`src/rtl/pin_entry_pkg.sv`:
```
// pin_entry_pkg: shared types and constants for the PIN entry controller.
//   state_t     - controller FSM states
//   PIN_W       - assembled code width (level nibble + id nibble)
//   DIGIT_W     - width of one keypad digit
//   CNT_W       - width of the digits-held counter
//   FAIL_W      - width of the consecutive-failure counter (LOCKOUT_EN builds)
package pin_entry_pkg;

  typedef enum logic [2:0] {
    S_IDLE    = 3'd0,
    S_HALF    = 3'd1,
    S_REQ     = 3'd2,
    S_DONE    = 3'd3,
    S_LOCKOUT = 3'd4
  } state_t;

  localparam int PIN_W   = 8;
  localparam int DIGIT_W = 4;
  localparam int CNT_W   = 2;
  localparam int FAIL_W  = 2;

  localparam logic [CNT_W-1:0]  CNT_NONE   = 2'd0;
  localparam logic [CNT_W-1:0]  CNT_ONE    = 2'd1;
  localparam logic [CNT_W-1:0]  CNT_TWO    = 2'd2;
  // Third consecutive failure triggers lockout.
  localparam logic [FAIL_W-1:0] FAIL_LIMIT = 2'd3;

endpackage

```
`src/rtl/pin_entry_ctrl_cycle_timer.sv`:
```
// cycle_timer: saturating cycle counter used for every timeout in the controller.
//   clk     - system clock
//   rst     - synchronous active-low reset
//   load    - restart the count at zero (held while the owning state is inactive)
//   enable  - count while high
//   expired - high during the LIMIT-th enabled cycle after a load
// The counter is $clog2(LIMIT) bits wide and stops at LIMIT-1, so it never wraps.
module cycle_timer #(
  parameter int unsigned LIMIT = 16
) (
  input  logic clk,
  input  logic rst,
  input  logic load,
  input  logic enable,
  output logic expired
);

  localparam int W = (LIMIT > 1) ? $clog2(LIMIT) : 1;
  localparam logic [W-1:0] LAST = W'(LIMIT - 1);

  logic [W-1:0] count;

  always_ff @(posedge clk) begin
    if (!rst) begin
      count <= '0;
    end else if (load) begin
      count <= '0;
    end else if (enable && (count != LAST)) begin
      count <= count + 1'b1;
    end
  end

  assign expired = enable && (count == LAST);

endmodule

```
`src/rtl/pin_entry_ctrl.sv`:
```
// pin_entry_ctrl: collects a two-digit keypad code and requests access from a lock.
// Optional feature macro: LOCKOUT_EN (consecutive-failure lockout).
// Ports:
//   clk, rst                 - clock, synchronous active-low reset
//   key_valid, key_code      - one-cycle digit strobe and its 4-bit value
//   key_clear                - one-cycle strobe discarding a partial entry
//   pin                      - assembled code {level, id}
//   req_access               - access request to the lock
//   lock_open, deny_access,
//   alarm                    - lock response levels
//   busy                     - controller not idle
//   granted, denied,
//   timed_out                - one-cycle result pulses
//   digit_cnt                - digits currently held (0..2)
//   locked_out               - lockout in progress (0 without LOCKOUT_EN)
//   fsm_state                - current FSM state, for observation
// Handshake: req_access rises on the cycle after the second digit and stays high
// until the first cycle in which any response level is seen (or the response
// timeout expires); it drops together with the result pulse on the next cycle.
module pin_entry_ctrl
  import pin_entry_pkg::*;
#(
  parameter int unsigned RESP_TIMEOUT   = 1024,
  parameter int unsigned ENTRY_TIMEOUT  = 50_000_000,
  parameter int unsigned LOCKOUT_CYCLES = 500_000_000
) (
  input  logic               clk,
  input  logic               rst,
  input  logic               key_valid,
  input  logic [DIGIT_W-1:0] key_code,
  input  logic               key_clear,
  output logic [PIN_W-1:0]   pin,
  output logic               req_access,
  input  logic               lock_open,
  input  logic               deny_access,
  input  logic               alarm,
  output logic               busy,
  output logic               granted,
  output logic               denied,
  output logic               timed_out,
  output logic [CNT_W-1:0]   digit_cnt,
  output logic               locked_out,
  output state_t             fsm_state
);

  state_t state;
  logic   entry_expired;
  logic   resp_expired;
  logic   lock_expired;

  // Each timer is held at zero outside its state, so it restarts on entry.
  cycle_timer #(.LIMIT(ENTRY_TIMEOUT)) u_entry_timer (
    .clk(clk), .rst(rst), .load(state != S_HALF),
    .enable(state == S_HALF), .expired(entry_expired)
  );

  cycle_timer #(.LIMIT(RESP_TIMEOUT)) u_resp_timer (
    .clk(clk), .rst(rst), .load(state != S_REQ),
    .enable(state == S_REQ), .expired(resp_expired)
  );

  cycle_timer #(.LIMIT(LOCKOUT_CYCLES)) u_lock_timer (
    .clk(clk), .rst(rst), .load(state != S_LOCKOUT),
    .enable(state == S_LOCKOUT), .expired(lock_expired)
  );

`ifdef LOCKOUT_EN
  logic [FAIL_W-1:0] fail_cnt;
  logic              locked_q;
  assign locked_out = locked_q;
`else
  assign locked_out = 1'b0;
`endif

  assign fsm_state = state;

  always_ff @(posedge clk) begin
    if (!rst) begin
      state      <= S_IDLE;
      pin        <= '0;
      digit_cnt  <= CNT_NONE;
      req_access <= 1'b0;
      busy       <= 1'b0;
      granted    <= 1'b0;
      denied     <= 1'b0;
      timed_out  <= 1'b0;
`ifdef LOCKOUT_EN
      fail_cnt   <= '0;
      locked_q   <= 1'b0;
`endif
    end else begin
      granted   <= 1'b0;
      denied    <= 1'b0;
      timed_out <= 1'b0;
      case (state)
        S_IDLE: begin
          // key_clear outranks a simultaneous digit.
          if (key_clear) begin
            pin       <= '0;
            digit_cnt <= CNT_NONE;
          end else if (key_valid) begin
            pin       <= {key_code, {DIGIT_W{1'b0}}};
            digit_cnt <= CNT_ONE;
            busy      <= 1'b1;
            state     <= S_HALF;
          end
        end
        S_HALF: begin
          if (key_clear || (!key_valid && entry_expired)) begin
            pin       <= '0;
            digit_cnt <= CNT_NONE;
            busy      <= 1'b0;
            state     <= S_IDLE;
          end else if (key_valid) begin
            pin[DIGIT_W-1:0] <= key_code;
            digit_cnt        <= CNT_TWO;
            req_access       <= 1'b1;
            state            <= S_REQ;
          end
        end
        S_REQ: begin
          // alarm and deny_access both report as denied, ahead of lock_open.
          if (alarm || deny_access || lock_open || resp_expired) begin
            req_access <= 1'b0;
            state      <= S_DONE;
            if (alarm || deny_access) begin
              denied <= 1'b1;
            end else if (lock_open) begin
              granted <= 1'b1;
            end else begin
              timed_out <= 1'b1;
            end
`ifdef LOCKOUT_EN
            if (!alarm && !deny_access && lock_open) begin
              fail_cnt <= '0;
            end else if (fail_cnt != FAIL_LIMIT) begin
              fail_cnt <= fail_cnt + 1'b1;
            end
`endif
          end
        end
        S_DONE: begin
          pin       <= '0;
          digit_cnt <= CNT_NONE;
`ifdef LOCKOUT_EN
          if (fail_cnt == FAIL_LIMIT) begin
            locked_q <= 1'b1;
            state    <= S_LOCKOUT;
          end else begin
            busy  <= 1'b0;
            state <= S_IDLE;
          end
`else
          busy  <= 1'b0;
          state <= S_IDLE;
`endif
        end
        S_LOCKOUT: begin
          if (lock_expired) begin
            busy  <= 1'b0;
            state <= S_IDLE;
`ifdef LOCKOUT_EN
            locked_q <= 1'b0;
            fail_cnt <= '0;
`endif
          end
        end
        default: begin
          busy  <= 1'b0;
          state <= S_IDLE;
        end
      endcase
    end
  end

endmodule

```
`config.mk`:
```
export PLATFORM = ihp-sg13g2
export DESIGN_NAME = pin_entry_ctrl
export DESIGN_NICKNAME = d
export VERILOG_FILES = /design/src/rtl/pin_entry_pkg.sv /design/src/rtl/pin_entry_ctrl_cycle_timer.sv /design/src/rtl/pin_entry_ctrl.sv
export SDC_FILE = /design/constraint.sdc
export NUM_CORES = 1
export LEC_CHECK = 0
export ABC_AREA = 1
export BUFFER_PORTS_ARGS = -buffer_cell sg13g2_buf_2
export CORE_AREA = 20 20 133 103
export CTS_BUF_LIST = sg13g2_buf_8
export DETAILED_ROUTE_END_ITERATION = 8
export DIE_AREA = 0 0 153 123
export GPL_TIMING_DRIVEN = 0
export PLACE_DENSITY = 0.77
export SLEW_MARGIN = 20
export SYNTH_ARGS = -nofsm -noshare
export SYNTH_HDL_FRONTEND = slang
export SYNTH_SLANG_ARGS = --single-unit
```
`constraint.sdc`:
```
create_clock -name clk -period 1.6 [get_ports clk]
set_clock_uncertainty 0.2 [all_clocks]
set_input_delay 0.16 -clock clk [delete_from_list [all_inputs] [get_ports clk]]
set_output_delay 0.16 -clock clk [all_outputs]
set_load 0.03 [all_outputs]
```
==> reports/metrics.yaml, run 1 <==
status: "finished, violations left"
violations: "setup timing"
cts_tree: "done"
grt_max_degree: 9
die-width_um: 153
rows: 21
drtIter0Drc: 123
hold_viol: 0
drc: 0
numCtsBuffers: 9
areaGrowthSynthToFinish_pct: 34.7
p_per_area_mw_per_mm2: 465
maxSlewViolCount: 0
period_share_pct: 104
rsz0062_at_grt: "true"
combinationalPowerShare_pct: 9.5
place.gp.congestion: 0.526
syn_inst: 297
hold_class: "in2reg"
core_area_mm2: 0.00895
p_leak_nw: 203
crit_required_ps: 1460
grt_pass1_vias: 2284
vias_per_cell: 5.26
drt_wl_total_mm: 8.75
worst_hold_slack_ps: 19.3
maxCapViolCount: 0
cts.sinks: 53
antenna_found_initial: 0
yosysWarnings: 1
switchingPower_mw: 0.518
dr.pass1.iters: 6
layout-drive-gt1-share_pct: 26.6
root_buffer: "buf_8"
crit_type: "reg2reg"
p_seq_share_pct: 64.7
synth-seq-cells: 53
start_util_pct: 51.5
arrival_ps: 1520
maxSlewHeadroom_pct: 87.1
worst_pin_slew_ps: 323
cp_cell_sequence: "inv_4 -> nand2_2 -> inv_4 -> nand4_1 -> nor3_2 -> nand4_1 -> buf_4 -> nor3_2 -> nand3_1 -> nand2_1 -> nor2b_2"
yosys.cell_types.count: 25
cts_buffer_depth: 2
path_buf_inv: 3
hpwlAfterDp_mm: 5.99
instances_no_fill: 444
setup_viol: 2
die_h_um: 123
via_count: 2335
p_total_mw: 2.89
drv_fanout: 0
clock_latency_ps: 170
nWellTaps: 0
portBuffers: 27
path_delay_family: "simple AND/OR/NAND/NOR gates"
swShare_pct: 17.9
slowest_delay_ps: 200
critPathSlowestCell: "dfrbpq_2"
vdd_drop_max_mv: 5.10
grt_remaining_overflow: 0
syn_avg_cell_area_um2: 15.5
htreeDepth: 3
grt_pass1_wl_mm: 13.4
setup_ws_ps: -60.8
pwr-share-clk_pct: 25.8
pin_count: 30
timing.fmax_mhz: 602
cp-end-kind: "register"
layout.nets: 450
grt_usage_pct: 6.10
diodes: 0
worst-path-max-fanout: 4
min_period_ps: 1660
p_int_mw: 2.37
die_area_mm2: 0.0188
synth-seq-area-share_pct: 56.3
preCtsSetupSlack_ps: -169
syn_area_mm2: 0.00461
drtAntennaViolNets: 0
crit_path_start_kind: "register"
dp.cells: 380
clkTransAtPathRegs_ps: 30
wl_per_cell_um: 19.7
-- kinds of logic (layout without fill, tap and decap cells) --
kind of cell | Yosys count | after routing | share of synthesized area [%]
buffers and inverters | 46 | 140 | 5.78
and+or+nand+nor | 158 | 158 | 30.0
AOI/OAI and AO/OA | 38 | 38 | 7.59
DFF | 53 | 53 | 56.3
other | 2 | 55 | 0.315
-- final cells by class --
class | instances | area, um2
tie cells | 55 | 399
clock inverters | 7 | 38.1
plain buffers | 5 | 36.3
flip-flops and latches | 53 | 2620
clock buffers | 9 | 212
fillers | 429 | 2740
multi-input cells | 196 | 1960
inverters | 41 | 252
repair buffers | 78 | 700
-- per-layer routing --
metal	global-route usage, %	routed length [um]	vias up
Metal5	0	25	-
Metal4	0.409	407	2
Metal3	9.55	3640	58
Metal2	15.2	4680	1022
Metal1	-	-	1253
-- repair_timing --
item,4_1_cts,5_1_grt
hold endpoints to repair,12,0
endpoints found under the setup margin,27,44
pin swaps,6,23
resized for setup,7,60
setup buffers,19,28
hold buffers,9,0
-- per-stage QoR --
step                setup TNS [ps]  area (um2)  utilization [%]
CTS                          -3.87        5850             65.4
floorplan                        0        5000                -
global route                 -1260        6210             69.4
finish                       -66.5        6210             69.4
global placement              -845        5250             58.6
detailed placement           -1400        5270             58.8
-- registers in the layout, summed over array words and instances (netlist names) --
signal,count
u_entry_timer.count,26
u_resp_timer.count,10
pin,8
digit_cnt,2
fsm_state,2
busy,1
denied,1
granted,1
req_access,1
timed_out,1
-- path summary, 6_finish.rpt --
path,from,endpoint,cells past startpoint,slack (ps)
setup / recovery,fsm_state[1],u_entry_timer.count[22],11,-60
hold / removal,alarm,granted,3,20
setup reg to reg,fsm_state[1],u_entry_timer.count[22],11,-60
hold reg to reg,pin[4],pin[4],2,90
-- layout by cell type, fill, tap and decap left out, types with 17 or more instances in the layout --
cell	Yosys	layout
a21oi_1	32	29
tiehi	1	53
inv_1	39	38
buf_2	0	30
nand2_1	41	26
nor2_1	32	24
buf_1	5	44
nor3_1	31	19
dfrbpq_1	53	41
nand2_2	2	17
-- cells in the mapped netlist, drive strengths merged --
master,instances,share of area (%)
tielo,1,0.16
buf,5,0.79
nand4,9,2.1
inv,41,5.0
and2,4,0.79
nand3b,1,0.28
o21ai,5,0.98
nor2,34,5.5
a21oi,33,6.6
nand2,43,6.9
dfrbpq,53,56
nor3,34,7.2
and3,6,1.7
nor2b,12,2.6
nand3,10,2.0
tiehi,1,0.16
nand2b,3,0.59
nor4,2,0.47
-- power by group through the flow --
| stage | Combinational, mW | Clock, mW | Sequential, mW |
|---|---|---|---|
| 6_report | 0.274 | 0.745 | 1.87 |
| 4_1_cts | 0.241 | 0.764 | 1.87 |
| 2_1_floorplan | 0.115 | 0 | 1.91 |
| 5_1_grt | 0.305 | 0.808 | 1.87 |
| 3_5_place_dp | 0.222 | 0 | 1.89 |
| 3_3_place_gp | 0.216 | 0 | 1.88 |
-- worst reg2reg max path: cells and delay by family (launching register included) --
kind	cells	stage delay (ps)
simple gates	8	970
buf+inv	3	190
flops	1	200
Power figures use the tool's default switching activity.
==> inputs of run 2 (changes only) <==
CORE_AREA = 20 20 143 109   (was 20 20 133 103)
DIE_AREA = 0 0 163 129   (was 0 0 153 123)
PLACE_DENSITY = 0.67   (was 0.77)
==> reports/metrics.yaml, run 2 (synthesis gave the netlist of run 1 again) <==
status: "finished, final reports clean"
areaGrowthSynthToFinish_pct: 35.0
worst-path-max-fanout: 4
min_period_ps: 1590
slowest_delay_ps: 200
maxCapViolCount: 0
clock_latency_ps: 180
layout-drive-gt1-share_pct: 24.1
setup_tns_ps: 0
drtAntennaViolNets: 0
maxSlewHeadroom_pct: 88.1
grt_pass1_wl_mm: 13.1
rows: 22
cts_buffer_depth: 2
wl_per_cell_um: 19.4
setup_viol: 0
cts_tree: "done"
root_buffer: "buf_8"
vdd_drop_max_mv: 6.59
worst_pin_slew_ps: 298
hold_viol: 0
metal2_length_mm: 4.65
critPathSlowestCell: "dfrbpq_2"
layout_common_cells: "tiehi (53), buf_1 (47), dfrbpq_1 (42), inv_1 (38), buf_2 (30)"
place.gp.congestion: 0.528
via_count: 2263
start_util_pct: 45.3
timing.fmax_mhz: 630
portBuffers: 27
instances_no_fill: 449
wl_metal3_mm: 3.99
maxSlewViolCount: 0
crit_required_ps: 1460
p_leak_nw: 273
dp.cells: 380
hold_class: "in2reg"
grt_usage_pct: 5.57
numCtsBuffers: 9
dr.pass1.iters: 4
final_common_cell: "tiehi"
drc: 0
htreeDepth: 3
p_per_area_mw_per_mm2: 465
nWellTaps: 0
vias_per_cell: 5.04
wl_metal4_um: 82
pin_count: 30
cts.sinks: 53
drt_wl_total_mm: 8.72
grt_max_degree: 9
layout.nets: 455
grt_remaining_overflow: 0
antenna_found_initial: 0
die_h_um: 129
die-width_um: 163
diodes: 0
regMostFlops: "u_entry_timer.count"
grt_pass1_vias: 2330
rsz0062_at_grt: "true"
arrival_ps: 1450
crit_path_start_kind: "register"
drtIter0Drc: 77
period_share_pct: 99.2
largest_reg_flops: 26
core_area_mm2: 0.0102
drv_fanout: 0
cp-end-kind: "register"
crit_type: "reg2reg"
die_area_mm2: 0.0210
cp_cell_sequence: "inv_4 -> nand2_2 -> inv_2 -> nand4_1 -> nor3_2 -> nand4_1 -> buf_2 -> nor3_2 -> nand3_1 -> nand2_1 -> nor2b_2"
hpwlAfterDp_mm: 5.94
clkTransAtPathRegs_ps: 30
reg_top3: "u_entry_timer.count x26, u_resp_timer.count x10, pin x8"
## run 2: cell types whose count changed in the layout (fill, tap and decap cells not counted), sizes merged
cell | before | now
buf | 84 | 87
dlygate4sd2 | 0 | 1
dlygate4sd3 | 8 | 9
## run 2: routing by layer
metal   vias up  share of wire, %  global-route usage [%]
Metal1     1261                 -                       -
Metal2      992                53                    13.0
Metal3       10                46                    9.70
Metal4        0              0.94                       0
Metal5        -                 0                       0
## run 2: what timing repair did
item,CTS,global route
setup buffers,16,32
hold buffers,10,0
endpoints found under the setup margin,24,34
pin swaps,8,20
cloned,0,0
gates resized for setup,11,46
hold endpoints to repair,12,0
## run 2: worst max-delay path, delay by kind of cell, from the launching register on
kind          cells  cell delay, ps
simple gates      8             870
flops             1             200
buf+inv           3             190
## run 2: final cells by class
class                           count  area (um2)
Clock buffer                        9         212
Inverter                           41         249
Buffer                              5        36.3
Timing Repair Buffer               83         762
Clock inverter                      7        38.1
Tie cell                           55         399
Multi-Input combinational cell    196        1910
Fill cell                         559        3950
Sequential cell                    53        2620
## run 2: power breakdown
group,switching (mW),internal (mW)
registers,0.0184,1.85
logic,0.175,0.0989
clock network,0.327,0.427
total,0.520,2.38
## run 2: path summary, 6_finish.rpt
check / from / to / slack (ps) / cells past startpoint
worst min register to register: pin[3] / pin[3] / 100 / 2
worst max-delay path: fsm_state[1] / u_entry_timer.count[22] / 10 / 11
worst max register to register: fsm_state[1] / u_entry_timer.count[22] / 10 / 11
worst min-delay path: key_clear / digit_cnt[1] / 40 / 4
## run 2: through the flow
stage               hold slack, ps  worst slack [ps]  power (mW)  instance area [um2]  utilization [%]
floorplan                     18.7             0.104        2.03                 5000                -
global placement              76.3              -173        2.10                 5250             51.5
detailed placement            85.0              -185        2.11                 5270             51.7
CTS                           34.9             -24.5        2.88                 5840             57.3
global route                  51.7             -89.8        3.00                 6230             61.2
finish                        43.5              12.5        2.90                 6230             61.2
==> inputs of run 3 (changes only) <==
clock period = 1.3 ns   (was 1.6 ns; I/O delays follow)
==> reports/metrics.yaml, run 3 (synthesis gave the netlist of run 1 again) <==
r2r_cells: 11
largest_reg_flops: 26
clkTransAtPathRegs_ps: 30
drt_wl_total_mm: 10.2
grt_remaining_overflow: 0
setup_viol: 49
cts.sinks: 53
layout-drive-gt1-share_pct: 38.9
p_leak_nw: 253
arrival_ps: 1480
p_per_area_mw_per_mm2: 541
combinationalPowerShare_pct: 11.2
wl_per_cell_um: 21.6
p_int_mw: 2.96
portBuffers: 27
die_area_mm2: 0.0210
crit_required_ps: 1170
diodes: 0
grt_pass1_vias: 2579
grt_usage_pct: 6.55
critPathSlowestCell: "dfrbpq_2"
holdPathStages: 4
rsz0062_at_grt: "true"
violations: "setup timing"
crit_top_cell: "nand4_1"
swShare_pct: 19.0
core_area_mm2: 0.0102
cp-end-kind: "register"
pwr-share-clk_pct: 25.7
metal2_length_mm: 5.50
wl_metal4_um: 510
cp_cell_sequence: "nand2_2 -> inv_2 -> nand4_1 -> nor3_2 -> nand4_1 -> buf_4 -> nor3_2 -> buf_1 -> nand4_1 -> nand2_1 -> nor2b_2"
start_util_pct: 45.3
status: "finished, violations left"
layout.nets: 480
hold_class: "in2reg"
slowest_delay_ps: 220
regMostFlops: "u_entry_timer.count"
dp.cells: 380
dr.pass1.iters: 4
via_count: 2452
final_common_cell: "buf_1"
hold_viol: 0
drtIter0Drc: 116
vias_per_cell: 5.18
switchingPower_mw: 0.692
drc: 0
die_h_um: 129
p_seq_share_pct: 63.1
clock_latency_ps: 180
hpwlAfterDp_mm: 6.09
grt_max_degree: 9
path_buf_inv: 3
cts_buffer_depth: 2
cp.depth: 11
layout_common_cells: "buf_1 (57), tiehi (53), buf_2 (41), dfrbpq_1 (35), inv_1 (34)"
period_share_pct: 125
drv_fanout: 0
instances_no_fill: 473
areaGrowthSynthToFinish_pct: 46.0
path_delay_family: "simple AND/OR/NAND/NOR gates"
pin_count: 30
setup_ws_ps: -319
wl_metal3_mm: 4.20
die-width_um: 163
numCtsBuffers: 9
nWellTaps: 0
crit_type: "reg2reg"
vdd_drop_max_mv: 20.2
maxCapViolCount: 0
worst_pin_slew_ps: 353
reg_top3: "u_entry_timer.count x26, u_resp_timer.count x10, pin x8"
htreeDepth: 3
grt_pass1_wl_mm: 15.4
maxSlewViolCount: 0
setup_tns_ps: -8730
place.gp.congestion: 0.514
worst-path-max-fanout: 6
min_period_ps: 1620
drtAntennaViolNets: 0
timing.fmax_mhz: 618
antenna_found_initial: 0
root_buffer: "buf_8"
cts_tree: "done"
crit_path_start_kind: "register"
rows: 22
maxSlewHeadroom_pct: 85.9
## run 3: cell types whose count changed in the layout (fill, tap and decap cells not counted), moves of 10 or more
| cell | previous run | this run |
|---|---|---|
| nor2_1 | 27 | 12 |
| nor2_2 | 7 | 22 |
| a21oi_1 | 29 | 17 |
| a21oi_2 | 4 | 16 |
| buf_2 | 30 | 41 |
| buf_1 | 47 | 57 |
| nor3_1 | 22 | 12 |
| nor3_2 | 12 | 22 |
## run 3: final cells by class
class,instances,area [um2]
Sequential cell,53,2630
Inverter,41,272
Tie cell,55,399
Buffer,5,36.3
Timing Repair Buffer,108,1010
Clock inverter,6,32.7
Fill cell,507,3440
Multi-Input combinational cell,196,2150
Clock buffer,9,212
## run 3: path summary, 6_finish.rpt
check / start / endpoint / slack (ps)
worst max-delay path: fsm_state[0] / u_entry_timer.count[22] / -320
worst max register to register: fsm_state[0] / u_entry_timer.count[22] / -320
worst min-delay path: key_clear / digit_cnt[1] / 40
worst min register to register: pin[5] / pin[5] / 90
## run 3: timing repair
item | CTS | global route
cloned | 0 | 0
hold buffers | 8 | 0
gates resized for setup | 61 | 60
hold endpoints to repair | 12 | 0
setup buffers | 66 | 15
endpoints found under the setup margin | 48 | 52
pin swaps | 26 | 16
## run 3: per-layer routing
metal | vias to the layer above | track usage (%) | share of wire, %
Metal1 | 1310 | - | -
Metal2 | 1080 | 16.2 | 54
Metal3 | 62 | 10.3 | 41
Metal4 | 0 | 0.585 | 5.0
Metal5 | - | 0 | 0
## run 3: power groups by stage
stage	clock [mW]	combinational (mW)	sequential, mW
floorplan	0	0.147	2.36
global placement	0	0.271	2.32
detailed placement	0	0.281	2.32
CTS	0.963	0.364	2.30
global route	1.02	0.448	2.30
finish	0.938	0.408	2.30
## run 3: tightest hold or removal path, cell delays in order
cell and delay, ps:
buf_2 70, nor2_1 60, nand2_1 60, a21oi_1 60
## run 3: per-stage QoR
step	setup WS (ps)	area (um2)	hold slack, ps	power (mW)	util (%)
3_5_place_dp	-514	5330	84.1	2.60	52.4
2_1_floorplan	-285	5070	-11.3	2.51	-
5_1_grt	-417	6740	35.2	3.77	66.2
3_3_place_gp	-501	5310	81.9	2.59	52.2
4_1_cts	-201	6390	17.3	3.63	62.8
6_report	-319	6740	36.7	3.65	66.2
